--- src/rtl/nx_msg_encoder.sv ---
`default_nettype none
// ============================================================================
// Module   : nx_msg_encoder
// Purpose  : Packs instruction-load, I/O-map and signal-state requests into
//            node-protocol messages. Selects the outbound direction by XY
//            routing and buffers messages in a 2-entry valid/ready FIFO.
// Revision : 1.0 - initial release
// ============================================================================
module nx_msg_encoder #(
   parameter int STREAM_WIDTH   = 32,
   parameter int ADDR_ROW_WIDTH = 4,
   parameter int ADDR_COL_WIDTH = 4,
   parameter int COMMAND_WIDTH  = 2,
   parameter int INSTR_WIDTH    = 15,
   parameter int INPUTS         = 8,
   parameter int OUTPUTS        = 8,
   localparam int IO_W  = $clog2((INPUTS > OUTPUTS) ? INPUTS : OUTPUTS),
   localparam int IDX_W = $clog2(OUTPUTS)
) (
   input  logic                      clk_i,
   input  logic                      rst_i,
   input  logic [ADDR_ROW_WIDTH-1:0] node_row_i,
   input  logic [ADDR_COL_WIDTH-1:0] node_col_i,
   input  logic [ADDR_ROW_WIDTH-1:0] tgt_row_i,
   input  logic [ADDR_COL_WIDTH-1:0] tgt_col_i,
   input  logic                      instr_core_i,
   input  logic [INSTR_WIDTH-1:0]    instr_data_i,
   input  logic                      instr_valid_i,
   output logic                      instr_ready_o,
   input  logic [IO_W-1:0]           map_io_i,
   input  logic                      map_input_i,
   input  logic [ADDR_ROW_WIDTH-1:0] map_remote_row_i,
   input  logic [ADDR_COL_WIDTH-1:0] map_remote_col_i,
   input  logic [IDX_W-1:0]          map_remote_idx_i,
   input  logic                      map_slot_i,
   input  logic                      map_broadcast_i,
   input  logic                      map_seq_i,
   input  logic                      map_valid_i,
   output logic                      map_ready_o,
   input  logic [ADDR_ROW_WIDTH-1:0] signal_remote_row_i,
   input  logic [ADDR_COL_WIDTH-1:0] signal_remote_col_i,
   input  logic [IDX_W-1:0]          signal_remote_idx_i,
   input  logic                      signal_state_i,
   input  logic                      signal_valid_i,
   output logic                      signal_ready_o,
   output logic [STREAM_WIDTH-1:0]   msg_data_o,
   output logic [1:0]                msg_dir_o,
   output logic                      msg_valid_o,
   input  logic                      msg_ready_i,
   output logic                      self_drop_o,
   output logic                      idle_o
);

   localparam int c_PAYLOAD_W  = STREAM_WIDTH - ADDR_ROW_WIDTH - ADDR_COL_WIDTH - 1 - COMMAND_WIDTH;
   localparam int c_INSTR_PAD  = c_PAYLOAD_W - 1 - INSTR_WIDTH;
   localparam int c_MAP_PAD    = c_PAYLOAD_W - (IO_W + 1 + ADDR_ROW_WIDTH + ADDR_COL_WIDTH + IDX_W + 3);
   localparam int c_SIG_PAD    = c_PAYLOAD_W - (ADDR_ROW_WIDTH + ADDR_COL_WIDTH + IDX_W + 1);

   localparam logic [COMMAND_WIDTH-1:0] c_CMD_LOAD_INSTR = 2'd0;
   localparam logic [COMMAND_WIDTH-1:0] c_CMD_MAP_IO     = 2'd1;
   localparam logic [COMMAND_WIDTH-1:0] c_CMD_SIG_STATE  = 2'd2;

   localparam logic [1:0] c_DIR_N = 2'd0;
   localparam logic [1:0] c_DIR_E = 2'd1;
   localparam logic [1:0] c_DIR_S = 2'd2;
   localparam logic [1:0] c_DIR_W = 2'd3;

   // FIFO state
   logic [STREAM_WIDTH-1:0] r_mem_data [0:1];
   logic [1:0]              r_mem_dir  [0:1];
   logic                    r_wr_ptr;
   logic                    r_rd_ptr;
   logic [1:0]              r_count;
   logic                    r_self_drop;

   logic                     w_full;
   logic                     w_any_valid;
   logic                     w_accept;
   logic                     w_self;
   logic                     w_push;
   logic                     w_pop;
   logic [1:0]               w_dir;
   logic [COMMAND_WIDTH-1:0] w_cmd;
   logic [c_PAYLOAD_W-1:0]   w_payload;
   logic [STREAM_WIDTH-1:0]  w_msg;

   assign w_full      = (r_count == 2'd2);
   assign w_any_valid = signal_valid_i | map_valid_i | instr_valid_i;
   assign w_self      = (tgt_row_i == node_row_i) && (tgt_col_i == node_col_i);
   // Readies are forced low during reset so nothing is accepted that cycle.
   assign w_accept    = w_any_valid && !w_full && !rst_i;
   assign w_push      = w_accept && !w_self;
   assign w_pop       = (r_count != 2'd0) && msg_ready_i;

   assign signal_ready_o = !rst_i && !w_full;
   assign map_ready_o    = !rst_i && !w_full && !signal_valid_i;
   assign instr_ready_o  = !rst_i && !w_full && !signal_valid_i && !map_valid_i;

   // XY routing: resolve column first, then row.
   always_comb begin
      w_dir = c_DIR_N;
      if (tgt_col_i > node_col_i)      w_dir = c_DIR_E;
      else if (tgt_col_i < node_col_i) w_dir = c_DIR_W;
      else if (tgt_row_i > node_row_i) w_dir = c_DIR_S;
      else                             w_dir = c_DIR_N;
   end

   // Pack the highest-priority pending request (signal > map > instr).
   always_comb begin
      w_cmd     = c_CMD_LOAD_INSTR;
      w_payload = {instr_core_i, {c_INSTR_PAD{1'b0}}, instr_data_i};
      if (signal_valid_i) begin
         w_cmd     = c_CMD_SIG_STATE;
         w_payload = {signal_remote_row_i, signal_remote_col_i, signal_remote_idx_i,
                      signal_state_i, {c_SIG_PAD{1'b0}}};
      end else if (map_valid_i) begin
         w_cmd     = c_CMD_MAP_IO;
         w_payload = {map_io_i, map_input_i, map_remote_row_i, map_remote_col_i,
                      map_remote_idx_i, map_slot_i, map_broadcast_i, map_seq_i,
                      {c_MAP_PAD{1'b0}}};
      end
   end

   // Broadcast bit is always clear for messages produced here.
   assign w_msg = {tgt_row_i, tgt_col_i, 1'b0, w_cmd, w_payload};

   // Two-entry FIFO with 1-bit wrapping pointers and a 0..2 occupancy count.
   always_ff @(posedge clk_i) begin
      if (rst_i) begin
         r_wr_ptr <= 1'b0;
         r_rd_ptr <= 1'b0;
         r_count  <= 2'd0;
         for (int i = 0; i < 2; i++) begin
            r_mem_data[i] <= '0;
            r_mem_dir[i]  <= '0;
         end
      end else begin
         if (w_push) begin
            r_mem_data[r_wr_ptr] <= w_msg;
            r_mem_dir[r_wr_ptr]  <= w_dir;
            r_wr_ptr             <= ~r_wr_ptr;
         end
         if (w_pop) begin
            r_rd_ptr <= ~r_rd_ptr;
         end
         case ({w_push, w_pop})
            2'b10:   r_count <= r_count + 2'd1;
            2'b01:   r_count <= r_count - 2'd1;
            default: r_count <= r_count;
         endcase
      end
   end

   // One-cycle pulse for accepted requests addressed to this node.
   always_ff @(posedge clk_i) begin
      if (rst_i) begin
         r_self_drop <= 1'b0;
      end else begin
         r_self_drop <= w_accept && w_self;
      end
   end

   assign msg_valid_o = (r_count != 2'd0);
   assign msg_data_o  = r_mem_data[r_rd_ptr];
   assign msg_dir_o   = r_mem_dir[r_rd_ptr];
   assign self_drop_o = r_self_drop;
   assign idle_o      = (r_count == 2'd0);

endmodule
`default_nettype wire
--- config.mk ---
export PLATFORM = ihp-sg13g2
export DESIGN_NAME = nx_msg_encoder
export DESIGN_NICKNAME = d
export VERILOG_FILES = /design/src/rtl/nx_msg_encoder.sv
export SDC_FILE = /design/constraint.sdc
export NUM_CORES = 1
export LEC_CHECK = 0
export ABC_AREA = 1
export BUFFER_PORTS_ARGS = -buffer_cell sg13g2_buf_2
export CELL_PAD_IN_SITES_DETAIL_PLACEMENT = 0
export CELL_PAD_IN_SITES_GLOBAL_PLACEMENT = 1
export CORE_UTILIZATION = 39
export DETAILED_ROUTE_END_ITERATION = 10
export PLACE_DENSITY_LB_ADDON = 0.1
export SETUP_SLACK_MARGIN = 0.02
export SLEW_MARGIN = 10
export SYNTH_ARGS = -nofsm -noshare
export SYNTH_HDL_FRONTEND = slang
export SYNTH_SLANG_ARGS = --single-unit
--- constraint.sdc ---
create_clock -name clk_i -period 0.9 [get_ports clk_i]
set_input_delay 0.135 -clock clk_i [delete_from_list [all_inputs] [get_ports clk_i]]
set_output_delay 0.135 -clock clk_i [all_outputs]
set_load 0.05 [all_outputs]
==> summary.md, run 1 <==
| Metric | Value |
|---|---|
| Status | `complete, but fails checks` |
| Violated checks | `fanout limit, setup timing` |
| PortBufs | `about 110` |
| Grt total ovfl | `0` |
| Total CTS buffers | `17` |
| CP peak stage delay | `0.18 ns` |
| H-tree level count | `4` |
| Post-synthesis mux area share | `7.56%` |
| Die ar. | `31,500 um2` |
| Netlist Area Pre-Place | `7920 um2` |
| Synth area leader | `dfrbpq_1` |
| Multi-input logic area | `3640 um2` |
| WP buf/inv | `5` |
| Final setup violating endpoints | `107` |
| Final setup skew | `0.00455 ns` |
| Post-synthesis xor/xnor area fraction | `0%` |
| Actual slew at the worst max-slew pin | `0.274 ns` |
| Synth area leaders | `dfrbpq_1, nand2_1, nand2_2` |
| Leak | `between 0.6 and 0.7 uW` |
| Starting Density | `39.8%` |
| Post-route ant nets | `0` |
| Layout Nets | `between 800 and 900` |
| Vias/cell | `between 4 and 5` |
| Reg area | `3530 um2` |
| Slew margin rel. | `89.1%` |
| DRT Pass-1 Iters | `4` |
| Fmax | `907 MHz` |
| R2r startpoint | `r_count[1]$_SDFFE_PP0P_` |
| Maximum fanout along the worst path | `8` |
| Tot Pwr | `10,400 uW` |
| Clk sink count | `between 70 and 80` |
| Mapped Cells | `490` |
| HP Class | `in2reg` |
| Hold Startpoint | `instr_data_i[0]` |
| Data arrival, critical path | `1.27 ns` |
| Syn Area/Cell | `roughly 16 um2` |
| DR iter-0 viols | `93` |
| Die X | `177 um` |
| Final HPWL from detailed placement | `~13,000 um` |
| Post-route minimum period | `1.10 ns` |
| Final Max Tran Viols | `0` |
| Core Region | `between 15,000 and 20,000 um2` |
| Die Ht | `177 um` |
| Gr usage total | `7.56%` |
| Pin count of the biggest net entering global routing | `17` |
| CTS tree | `done` |
| Average wire per standard cell | `22.5 um` |
| Worst-path clk slew | `0.03 ns` |
| Critical Path End Type | `register` |
| Count of hold buffers inserted by post-cts repair | `0` |
| RSZ-0062 raised after global routing | `true` |
| Most used DFF post-synth | `dfrbpq_1` |
| # Taps | `0` |
| Fillers | `around 1,100` |
| Yosys reg bits | `72` |
| Final worst path period share | `123%` |
| Worst setup SP type | `register` |
| Root Driver | `buf_8` |
| MaxCap Viol Count | `0` |
| Setup tns final | `-17.92 ns` |
| Number of global-route vias before repair | `4,145` |
| Synthesis warning total | `1` |
| Syn-to-layout area delta | `48.3%` |
| Simple-gate area share of the yosys netlist | `32.6%` |
| CP Launch Point | `r_count[1]$_SDFFE_PP0P_` |
| Max-fanout violation count | `1` |
| Initial antenna violation count | `0` |
| Clock Latency Late Sink | `0.29 ns` |
| Worst Setup Path Type | `reg2reg` |
| Critical Path RT | `1.07 ns` |
| Share of cells above drive strength 1 | `between 40% and 50%` |
| Top-area cell type share of the netlist area | `44.6%` |
| DRC violations left | `0` |
| Final setup margin | `-0.203 ns` |
| Final hold vios | `0` |
| Netlist cell types | `26` |
| GP Congestion | `between 0.4 and 0.5` |
| Via count | `3,652` |
| # diodes | `0` |
| Main combinational cell family by area after synthesis | `simple AND/OR/NAND/NOR gates` |
| Clk buf depth | `2` |
| Num rows | `37` |
| Top-count cell post-synth | `nand2_1` |
| CP cell instances | `inv_2 -> o21ai_1 -> buf_1 -> a21oi_2 -> nand3_1 -> buf_8 -> inv_16 -> buf_16 -> nand2_2 -> nand2_2` |
| IO Count | `108` |
| Slowest cell on crit path | `dfrbpq_2` |
| Sequential share of the synthesized area | `between 40 and 50%` |
| Worst vdd ir | `around 20,000 uV` |
| PD cells | `between 800 and 900 nW/um2` |
| First-pass GRT wire length | `27,100 um` |
| Final wirelength | `17,200 um` |
| Family with the most delay on the worst path | `buffers and inverters` |
| Most instantiated cells after synthesis | `nand2_1, nand3_1, dfrbpq_1, nand2_2, mux2_1` |
| Compound-Gate Fraction of Synth Area | `2.70%` |
| CP dominant cell by count | `nand2_2` |
==> layout by cell type (no fill, tap or decap), types with 7 or more instances in the layout <==
| master | instances |
|---|---|
| nand3_1 | 75 |
| buf_2 | 75 |
| nor2b_1 | 10 |
| mux2_1 | 29 |
| dfrbpq_1 | 70 |
| nand2_1 | 55 |
| buf_1 | 61 |
| tiehi | 72 |
| inv_2 | 7 |
| nor2_2 | 13 |
| buf_16 | 32 |
| buf_4 | 21 |
| nand2_2 | 122 |
| buf_8 | 36 |
| nor2_1 | 16 |
| inv_1 | 32 |
| o21ai_1 | 16 |
==> layer usage <==
layer | part of all wire [%] | up-vias | wire length, um | track usage [%]
Metal1 | - | 2091 | - | -
Metal2 | 58 | 1552 | 10000 | 19.0
Metal3 | 41 | 9 | 7120 | 12.0
Metal4 | 0.29 | 0 | 49 | 0
Metal5 | 0 | - | 0 | 0
==> area by class of cell <==
cell class                 instances  share of cell area [%]
sequential                        72                    30.1
clock inverter                     8                   0.371
inverter                          34                    2.29
tie                               73                    4.51
timing repair buffer             201                    24.9
multi-input combinational        352                    31.0
clock buffer                      24                    6.81
==> cell families after synthesis <==
logic type	after synthesis
AO/OA/AOI/OAI	23
buffers and inverters	64
flip-flops	72
multiplexers	33
other	2
AND/OR/NAND/NOR	296
==> sequential cells by signal, summed over array words and instances (netlist names), named ones only <==
| signal | count |
|---|---|
| r_rd_ptr | 1 |
| r_wr_ptr | 1 |
| r_mem_dir | 4 |
| r_count | 2 |
| r_mem_data | 62 |
| self_drop_o | 1 |
==> path summary, 6_finish.rpt <==
path	cells after the start	slack [ns]	to
max reg2reg	10	-0.20	r_mem_data[1][0]$_SDFFCE_PN0P_
min	4	0.1	r_mem_data[0][0]$_SDFFCE_PN0P_
min reg2reg	1	0.28	register
max	10	-0.20	r_mem_data[1][0]$_SDFFCE_PN0P_
==> power breakdown <==
group / total, uW / internal (uW) / switching [uW]
Combinational: 1790 / 886 / 905
Clock: 3950 / 2770 / 1180
Sequential: 4700 / 4620 / 77.5
==> tightest hold or removal path, delay by kind of cell <==
| kind | cells | cell delay, ns |
|---|---|---|
| AND/OR/NAND/NOR | 3 | 0.16 |
| buffers and inverters | 1 | 0.06 |
==> what timing repair did <==
action | 4_1_cts | 5_1_grt
setup endpoints to repair | 107 | 108
gates cloned | 0 | 0
setup buffers | 7 | 9
pin swaps | 7 | 3
gates resized for setup | 92 | 36
==> stage by stage <==
step / instance area [um2] / std cells / worst slack [ns] / util [%] / hold slack (ns)
global route: 11700 / 764 / -0.291 / 59.1 / 0.0860
floorplan: 8590 / 561 / -0.108 / - / 0.185
CTS: 11400 / 757 / -0.228 / 57.5 / 0.0887
finish: 11700 / 764 / -0.203 / 59.1 / 0.0983
global placement: 9820 / 718 / -0.253 / 49.4 / 0.268
detailed placement: 9820 / 718 / -0.264 / 49.4 / 0.278
No activity file was read; power rests on OpenSTA's default activity.
==> inputs of run 2 (changes only) <==
Settings changed: CORE_UTILIZATION 39 to 44, PLACE_DENSITY from default to 0.88, PLACE_DENSITY_LB_ADDON 0.1 to default.
Clock period 0.9 ns to 1.2 ns, I/O delays scaled along.
==> summary.md, run 2 (synthesis gave the netlist of run 1 again) <==
| Metric | Value |
|---|---|
| Final setup skew | `0.00419 ns (-0.000361 ns)` |
| Critical Path End Type | `output port` |
| Layout Nets | `793 (-3.2%)` |
| Fin Hold WS | `0.0564 ns (-0.0419 ns)` |
| CTS tree | `done` |
| Final Max Tran Viols | `0 (unchanged)` |
| Commonest cells after routing, fill and taps aside | `nand2_1, nand3_1, buf_2` |
| Grt total ovfl | `0 (unchanged)` |
| Average wire per standard cell | `22.1 um (-1.7%)` |
| PortBufs | `106 (unchanged)` |
| Worst r2r dst | `r_mem_data[1][29]$_SDFFCE_PN0P_` |
| Commonest non-fill, non-tap cell in the layout | `nand2_1` |
| Fmax | `831 MHz` |
| Die ar. | `28,600 um2 (-9.2%)` |
| RSZ-0062 raised after global routing | `true` |
| DR iter-0 viols | `197 (+110%)` |
| Count of hold buffers inserted by post-cts repair | `0 (unchanged)` |
| Worst setup SP type | `register` |
| Final wirelength | `16,200 um (-6.0%)` |
| Via count | `3,774 (+3.3%)` |
| Hold Path Depth | `2 (-2)` |
| Hold Startpoint | `rst_i` |
| Actual slew at the worst max-slew pin | `0.207 ns (-0.0669 ns)` |
| Vias/cell | `5.16 (+8.0%)` |
| Final setup margin | `-0.00339 ns (+0.200 ns)` |
| Final HPWL from detailed placement | `13,000 um (-2.9%)` |
| Die X | `169 um (-4.7%)` |
| # diodes | `0 (unchanged)` |
| Die Ht | `169 um (-4.7%)` |
| Violated checks | `fanout limit, setup timing` |
| DRC violations left | `0 (unchanged)` |
| Status | `complete, but fails checks` |
| Starting Density | `44.8% (+5.0 points)` |
| Worst vdd ir | `20,400 uV (+1.7%)` |
| Largest Register | `r_mem_data` |
| Clock Latency Late Sink | `0.34 ns (+0.05 ns)` |
| Num rows | `35 (-5.4%)` |
| Clk buf depth | `2 (unchanged)` |
| Final worst path period share | `100%` |
| Worst-path clk slew | `0.03 ns (about the same)` |
| Final hold vios | `0 (unchanged)` |
| PD cells | `608 nW/um2 (-32%)` |
| Core Region | `17,700 um2 (-11%)` |
| Pin count of the biggest net entering global routing | `17 (unchanged)` |
| Gr usage total | `7.82% (+0.26 points)` |
| Fillers | `973 (-10%)` |
| Worst Setup Path Type | `reg2out` |
| Share of cells above drive strength 1 | `34.5% (-7.3 points)` |
| Initial antenna violation count | `0 (unchanged)` |
| Number of global-route vias before repair | `3,909 (-5.7%)` |
| Post-route ant nets | `0 (unchanged)` |
| Slew margin rel. | `91.7% (+2.7 points)` |
| FF-to-FF path depth | `10 (unchanged)` |
| Final setup violating endpoints | `1 (-99%)` |
| Maximum fanout along the worst path | `8 (unchanged)` |
| # Taps | `0 (unchanged)` |
| MaxCap Viol Count | `0 (unchanged)` |
| IO Count | `108 (unchanged)` |
| Post-route minimum period | `1.20 ns` |
| DRT Pass-1 Iters | `4 (unchanged)` |
| Max-fanout violation count | `1 (unchanged)` |
| Number of flip-flops in the largest register | `62 (unchanged)` |
| H-tree level count | `4 (unchanged)` |
| Biggest registers after layout | `r_mem_data x62, r_mem_dir x4, r_count x2` |
| Clk sink count | `72 (unchanged)` |
| R2r startpoint | `r_count[1]$_SDFFE_PP0P_` |
| Pre-CTS WS | `-0.0236 ns (+0.240 ns)` |
| GP Congestion | `0.488 (-1.8%)` |
| Total CTS buffers | `17 (unchanged)` |
| Setup slack, reg-to-reg | `0.10 ns (+0.30 ns)` |
| First-pass GRT wire length | `25,500 um (-5.7%)` |
| HP Class | `in2reg` |
| Root Driver | `buf_4` |
| Leak | `0.522 uW (-15%)` |
| Critical Path RT | `1.02 ns (-0.05 ns)` |
| Data arrival, critical path | `1.02 ns (-0.25 ns)` |
| Syn-to-layout area delta | `33.1%` |
| Hold Crit Endpoint | `r_wr_ptr$_SDFFE_PP0P_` |
| Tot Pwr | `6410 uW (-39%)` |
-- run 2: cell types whose count changed in the layout (fill, tap and decap cells not counted), sizes merged --
cell  previous run  this run
buf            225       192
-- run 2: per-stage QoR --
stage / cell area (um2) / cells / utilization, % / setup TNS, ns
4_1_cts: 10200 / 726 / 58.0 / -0.477
2_1_floorplan: 8430 / 561 / - / 0
3_3_place_gp: 9430 / 698 / 53.4 / 0
6_report: 10500 / 731 / 59.7 / -0.00339
3_5_place_dp: 9430 / 698 / 53.4 / -0.188
5_1_grt: 10500 / 731 / 59.7 / -1.27
-- run 2: what timing repair did --
action,in CTS,in global routing
gates cloned,0,0
pin swaps,1,4
setup buffers,3,6
endpoints found under the setup margin,35,76
gates resized for setup,58,35
-- run 2: power by group --
part	internal, uW	switching (uW)	total, uW
registers	3460	58.5	3520
clock network	1020	665	1690
logic	562	639	1200
-- run 2: cell type report --
| class | count | area (um2) | area share, % |
|---|---|---|---|
| flip-flops and latches | 72 | 3530 | 33.5 |
| clock buffers | 17 | 392 | 3.72 |
| inverters | 34 | 270 | 2.57 |
| multi-input cells | 352 | 3430 | 32.5 |
| tie cells | 73 | 530 | 5.03 |
| repair buffers | 175 | 2340 | 22.2 |
| clock inverters | 8 | 43.5 | 0.413 |
-- run 2: worst max path at each step --
stage,start,endpoint,cells past startpoint
2_1_floorplan,r_count[0]$_SDFFE_PP0P_,msg_valid_o,2
3_3_place_gp,node_col_i[3],r_mem_dir[1][0]$_SDFFCE_PN0P_,13
3_5_place_dp,node_col_i[3],r_mem_data[1][17]$_SDFFCE_PN0P_,13
4_1_cts,register,msg_data_o[15],4
5_1_grt,register,msg_data_o[21],4
6_report,register,msg_data_o[28],4
-- run 2: worst max-delay path, cell delays in order, from the launching register on --
cell	delay, ns
dfrbpq_2	0.22
buf_8	0.10
buf_16	0.08
mux2_1	0.19
buf_8	0.11
-- run 2: routing by layer --
metal   wire length [um]  up-vias  global-route usage [%]  part of all wire, %
Metal1                 -     2025                       -                    -
Metal5                26        -                       0                 0.16
Metal4               369        4                       0                  2.3
Metal3              6130       81                    11.0                   38
Metal2              9630     1664                    21.5                   60
==> inputs of run 3 (changes only) <==
Settings changed: CORE_UTILIZATION 44 to 39, CTS_BUF_LIST from default to sg13g2_buf_16, PLACE_DENSITY 0.88 to 0.83.
Clock period 1.2 ns to 1.1 ns, I/O delays scaled along.
==> summary.md, run 3 (synthesis gave the netlist of run 1 again) <==
| Metric | Value |
|---|---|
| Status | `complete, but fails checks` |
| Violated checks | `fanout limit, setup timing` |
| Final setup violating endpoints | `3 (+2)` |
| Commonest non-fill, non-tap cell in the layout | `nand2_2` |
| Root Driver | `buf_16` |
| First-pass GRT wire length | `25,900 um (+1.6%)` |
| Critical Path RT | `1.20 ns (+0.18 ns)` |
| Worst Setup Path Type | `reg2reg` |
| Leak | `0.630 uW (+21%)` |
| Critical Path End Type | `register` |
| Syn-to-layout area delta | `45.6%` |
| Setup tns final | `-0.00471 ns (-0.00133 ns)` |
| Worst setup SP type | `register` |
| Final worst path period share | `100%` |
| Fmax | `906 MHz` |
| Final setup margin | `-0.00361 ns (-0.000220 ns)` |
| MaxCap Viol Count | `0 (unchanged)` |
| Average wire per standard cell | `22.8 um (+3.3%)` |
| # Taps | `0 (unchanged)` |
| Slew margin rel. | `90.0% (-1.7 points)` |
| RSZ-0062 raised after global routing | `true` |
| DP Area | `9610 um2 (+2.0%)` |
| CP peak stage delay | `0.18 ns (-0.04 ns)` |
| Die ar. | `31,500 um2 (+10%)` |
| Family with the most delay on the worst path | `buffers and inverters` |
| Total CTS buffers | `17 (unchanged)` |
| CTS tree | `done` |
| WP buf/inv | `4 (+1)` |
| Clk sink count | `72 (unchanged)` |
| Number of global-route vias before repair | `4,017 (+2.8%)` |
| CP cell instances | `inv_2 -> o21ai_1 -> a21oi_2 -> nand3b_1 -> buf_8 -> buf_16 -> buf_16 -> nand3_1 -> nand2_2` |
| HP Class | `in2reg` |
| CP dominant cell by count | `buf_16` |
| Grt total ovfl | `0 (unchanged)` |
| Number of flip-flops in the largest register | `62 (unchanged)` |
| GP Congestion | `0.495 (+1.6%)` |
| Slowest cell on crit path | `dfrbpq_2` |
| Design area | `11,500 um2 (+9.4%)` |
| DRC violations left | `0 (unchanged)` |
| Data arrival, critical path | `1.20 ns (+0.18 ns)` |
| Via count | `3,736 (-1.0%)` |
| Final HPWL from detailed placement | `13,300 um (+2.9%)` |
| DRT Pass-1 Iters | `4 (unchanged)` |
| Share of cells above drive strength 1 | `41.0% (+6.5 points)` |
| Largest Register | `r_mem_data` |
| Commonest cells after routing, fill and taps aside | `nand2_2, buf_2, nand3_1` |
| PortBufs | `106 (unchanged)` |
| Final hold vios | `0 (unchanged)` |
| IO Count | `108 (unchanged)` |
| Final wirelength | `17,000 um (+5.5%)` |
| # diodes | `0 (unchanged)` |
| Gr usage total | `7.25% (-0.58 points)` |
| Actual slew at the worst max-slew pin | `0.250 ns (+0.0425 ns)` |
| Biggest registers after layout | `r_mem_data x62, r_mem_dir x4, r_count x2` |
| Maximum fanout along the worst path | `7 (-1)` |
| Count of hold buffers inserted by post-cts repair | `0 (unchanged)` |
| Starting Density | `39.8% (-5.0 points)` |
| PD cells | `734 nW/um2 (+21%)` |
| Pin count of the biggest net entering global routing | `17 (unchanged)` |
| Worst-path clk slew | `0.02 ns (about the same)` |
| Final Max Tran Viols | `0 (unchanged)` |
| Die Ht | `177 um (+4.9%)` |
| Worst vdd ir | `11,800 uV (-42%)` |
| Num rows | `37 (+5.7%)` |
| Initial antenna violation count | `0 (unchanged)` |
| Final setup skew | `0.00566 ns (+0.00147 ns)` |
| Die X | `177 um (+4.9%)` |
| Clock Latency Late Sink | `0.21 ns (-0.13 ns)` |
| Vias/cell | `5.00 (-3.1%)` |
| DR iter-0 viols | `125 (-37%)` |
| Clk buf depth | `2 (unchanged)` |
| Post-route minimum period | `between 1 and 1.5 ns` |
| Final core utilization | `58.0% (-1.7 points)` |
| H-tree level count | `4 (unchanged)` |
| Post-route ant nets | `0 (unchanged)` |
| Core Region | `19,900 um2 (+13%)` |
| Layout Nets | `809 (+2.0%)` |
| Max-fanout violation count | `1 (unchanged)` |
## run 3: changes by cell type in the layout (fill, tap and decap cells not counted), sizes merged
| cell | change |
|---|---|
| buf | +16 |
## run 3: where the power goes
part,switching (uW),internal [uW]
sequential,62.4,3790
combinational,741,718
clock,902,2250
total,1710,6750
## run 3: tightest hold or removal path, stage by stage
cell and delay, ns:
buf_2 0.06, nor2b_1 0.09, nand2_2 0.04, nand2_1 0.04
## run 3: through the flow
stage	power [uW]	instances	setup WS (ns)	hold slack (ns)
after floorplan	4690	561	0.0454	0.218
after global placement	5020	714	-0.0578	0.272
after detailed placement	5040	714	-0.102	0.283
after CTS	8390	746	-0.0359	0.178
after global routing	8720	747	-0.0971	0.195
final	8460	747	-0.00361	0.206
## run 3: cell type report
type                       count  area (um2)
fill                        1069        8340
multi-input combinational    352        3610
sequential                    72        3530
timing repair buffer         191        2780
clock buffer                  17         771
tie                           73         530
inverter                      34         265
clock inverter                 8        43.5
## run 3: worst paths after layout
check,start,endpoint,slack [ns],cells after the start
setup / recovery,r_count[1]$_SDFFE_PP0P_,r_mem_data[0][4]$_SDFFCE_PN0P_,-0.004,9
hold / removal,instr_data_i[1],r_mem_data[1][1]$_SDFFCE_PN0P_,0.21,4
setup reg to reg,r_count[1]$_SDFFE_PP0P_,r_mem_data[0][4]$_SDFFCE_PN0P_,-0.004,9
hold reg to reg,r_mem_data[0][2]$_SDFFCE_PN0P_,r_mem_data[0][2]$_SDFFCE_PN0P_,0.29,2
## run 3: timing repair
action / 4_1_cts / 5_1_grt
hold endpoints to repair: 0 / 0
cloned: 0 / 0
pin swaps: 9 / 37
setup buffers: 8 / 4
setup endpoints to repair: 95 / 91
resized for setup: 60 / 87
## run 3: metal layers
metal   routed length [um]  up-vias  global-route usage, %
Metal1                   -     2057                      -
Metal2               10200     1634                   18.9
Metal3                6620       45                   10.9
Metal4                 226        0                      0
Metal5                   0        -                      0
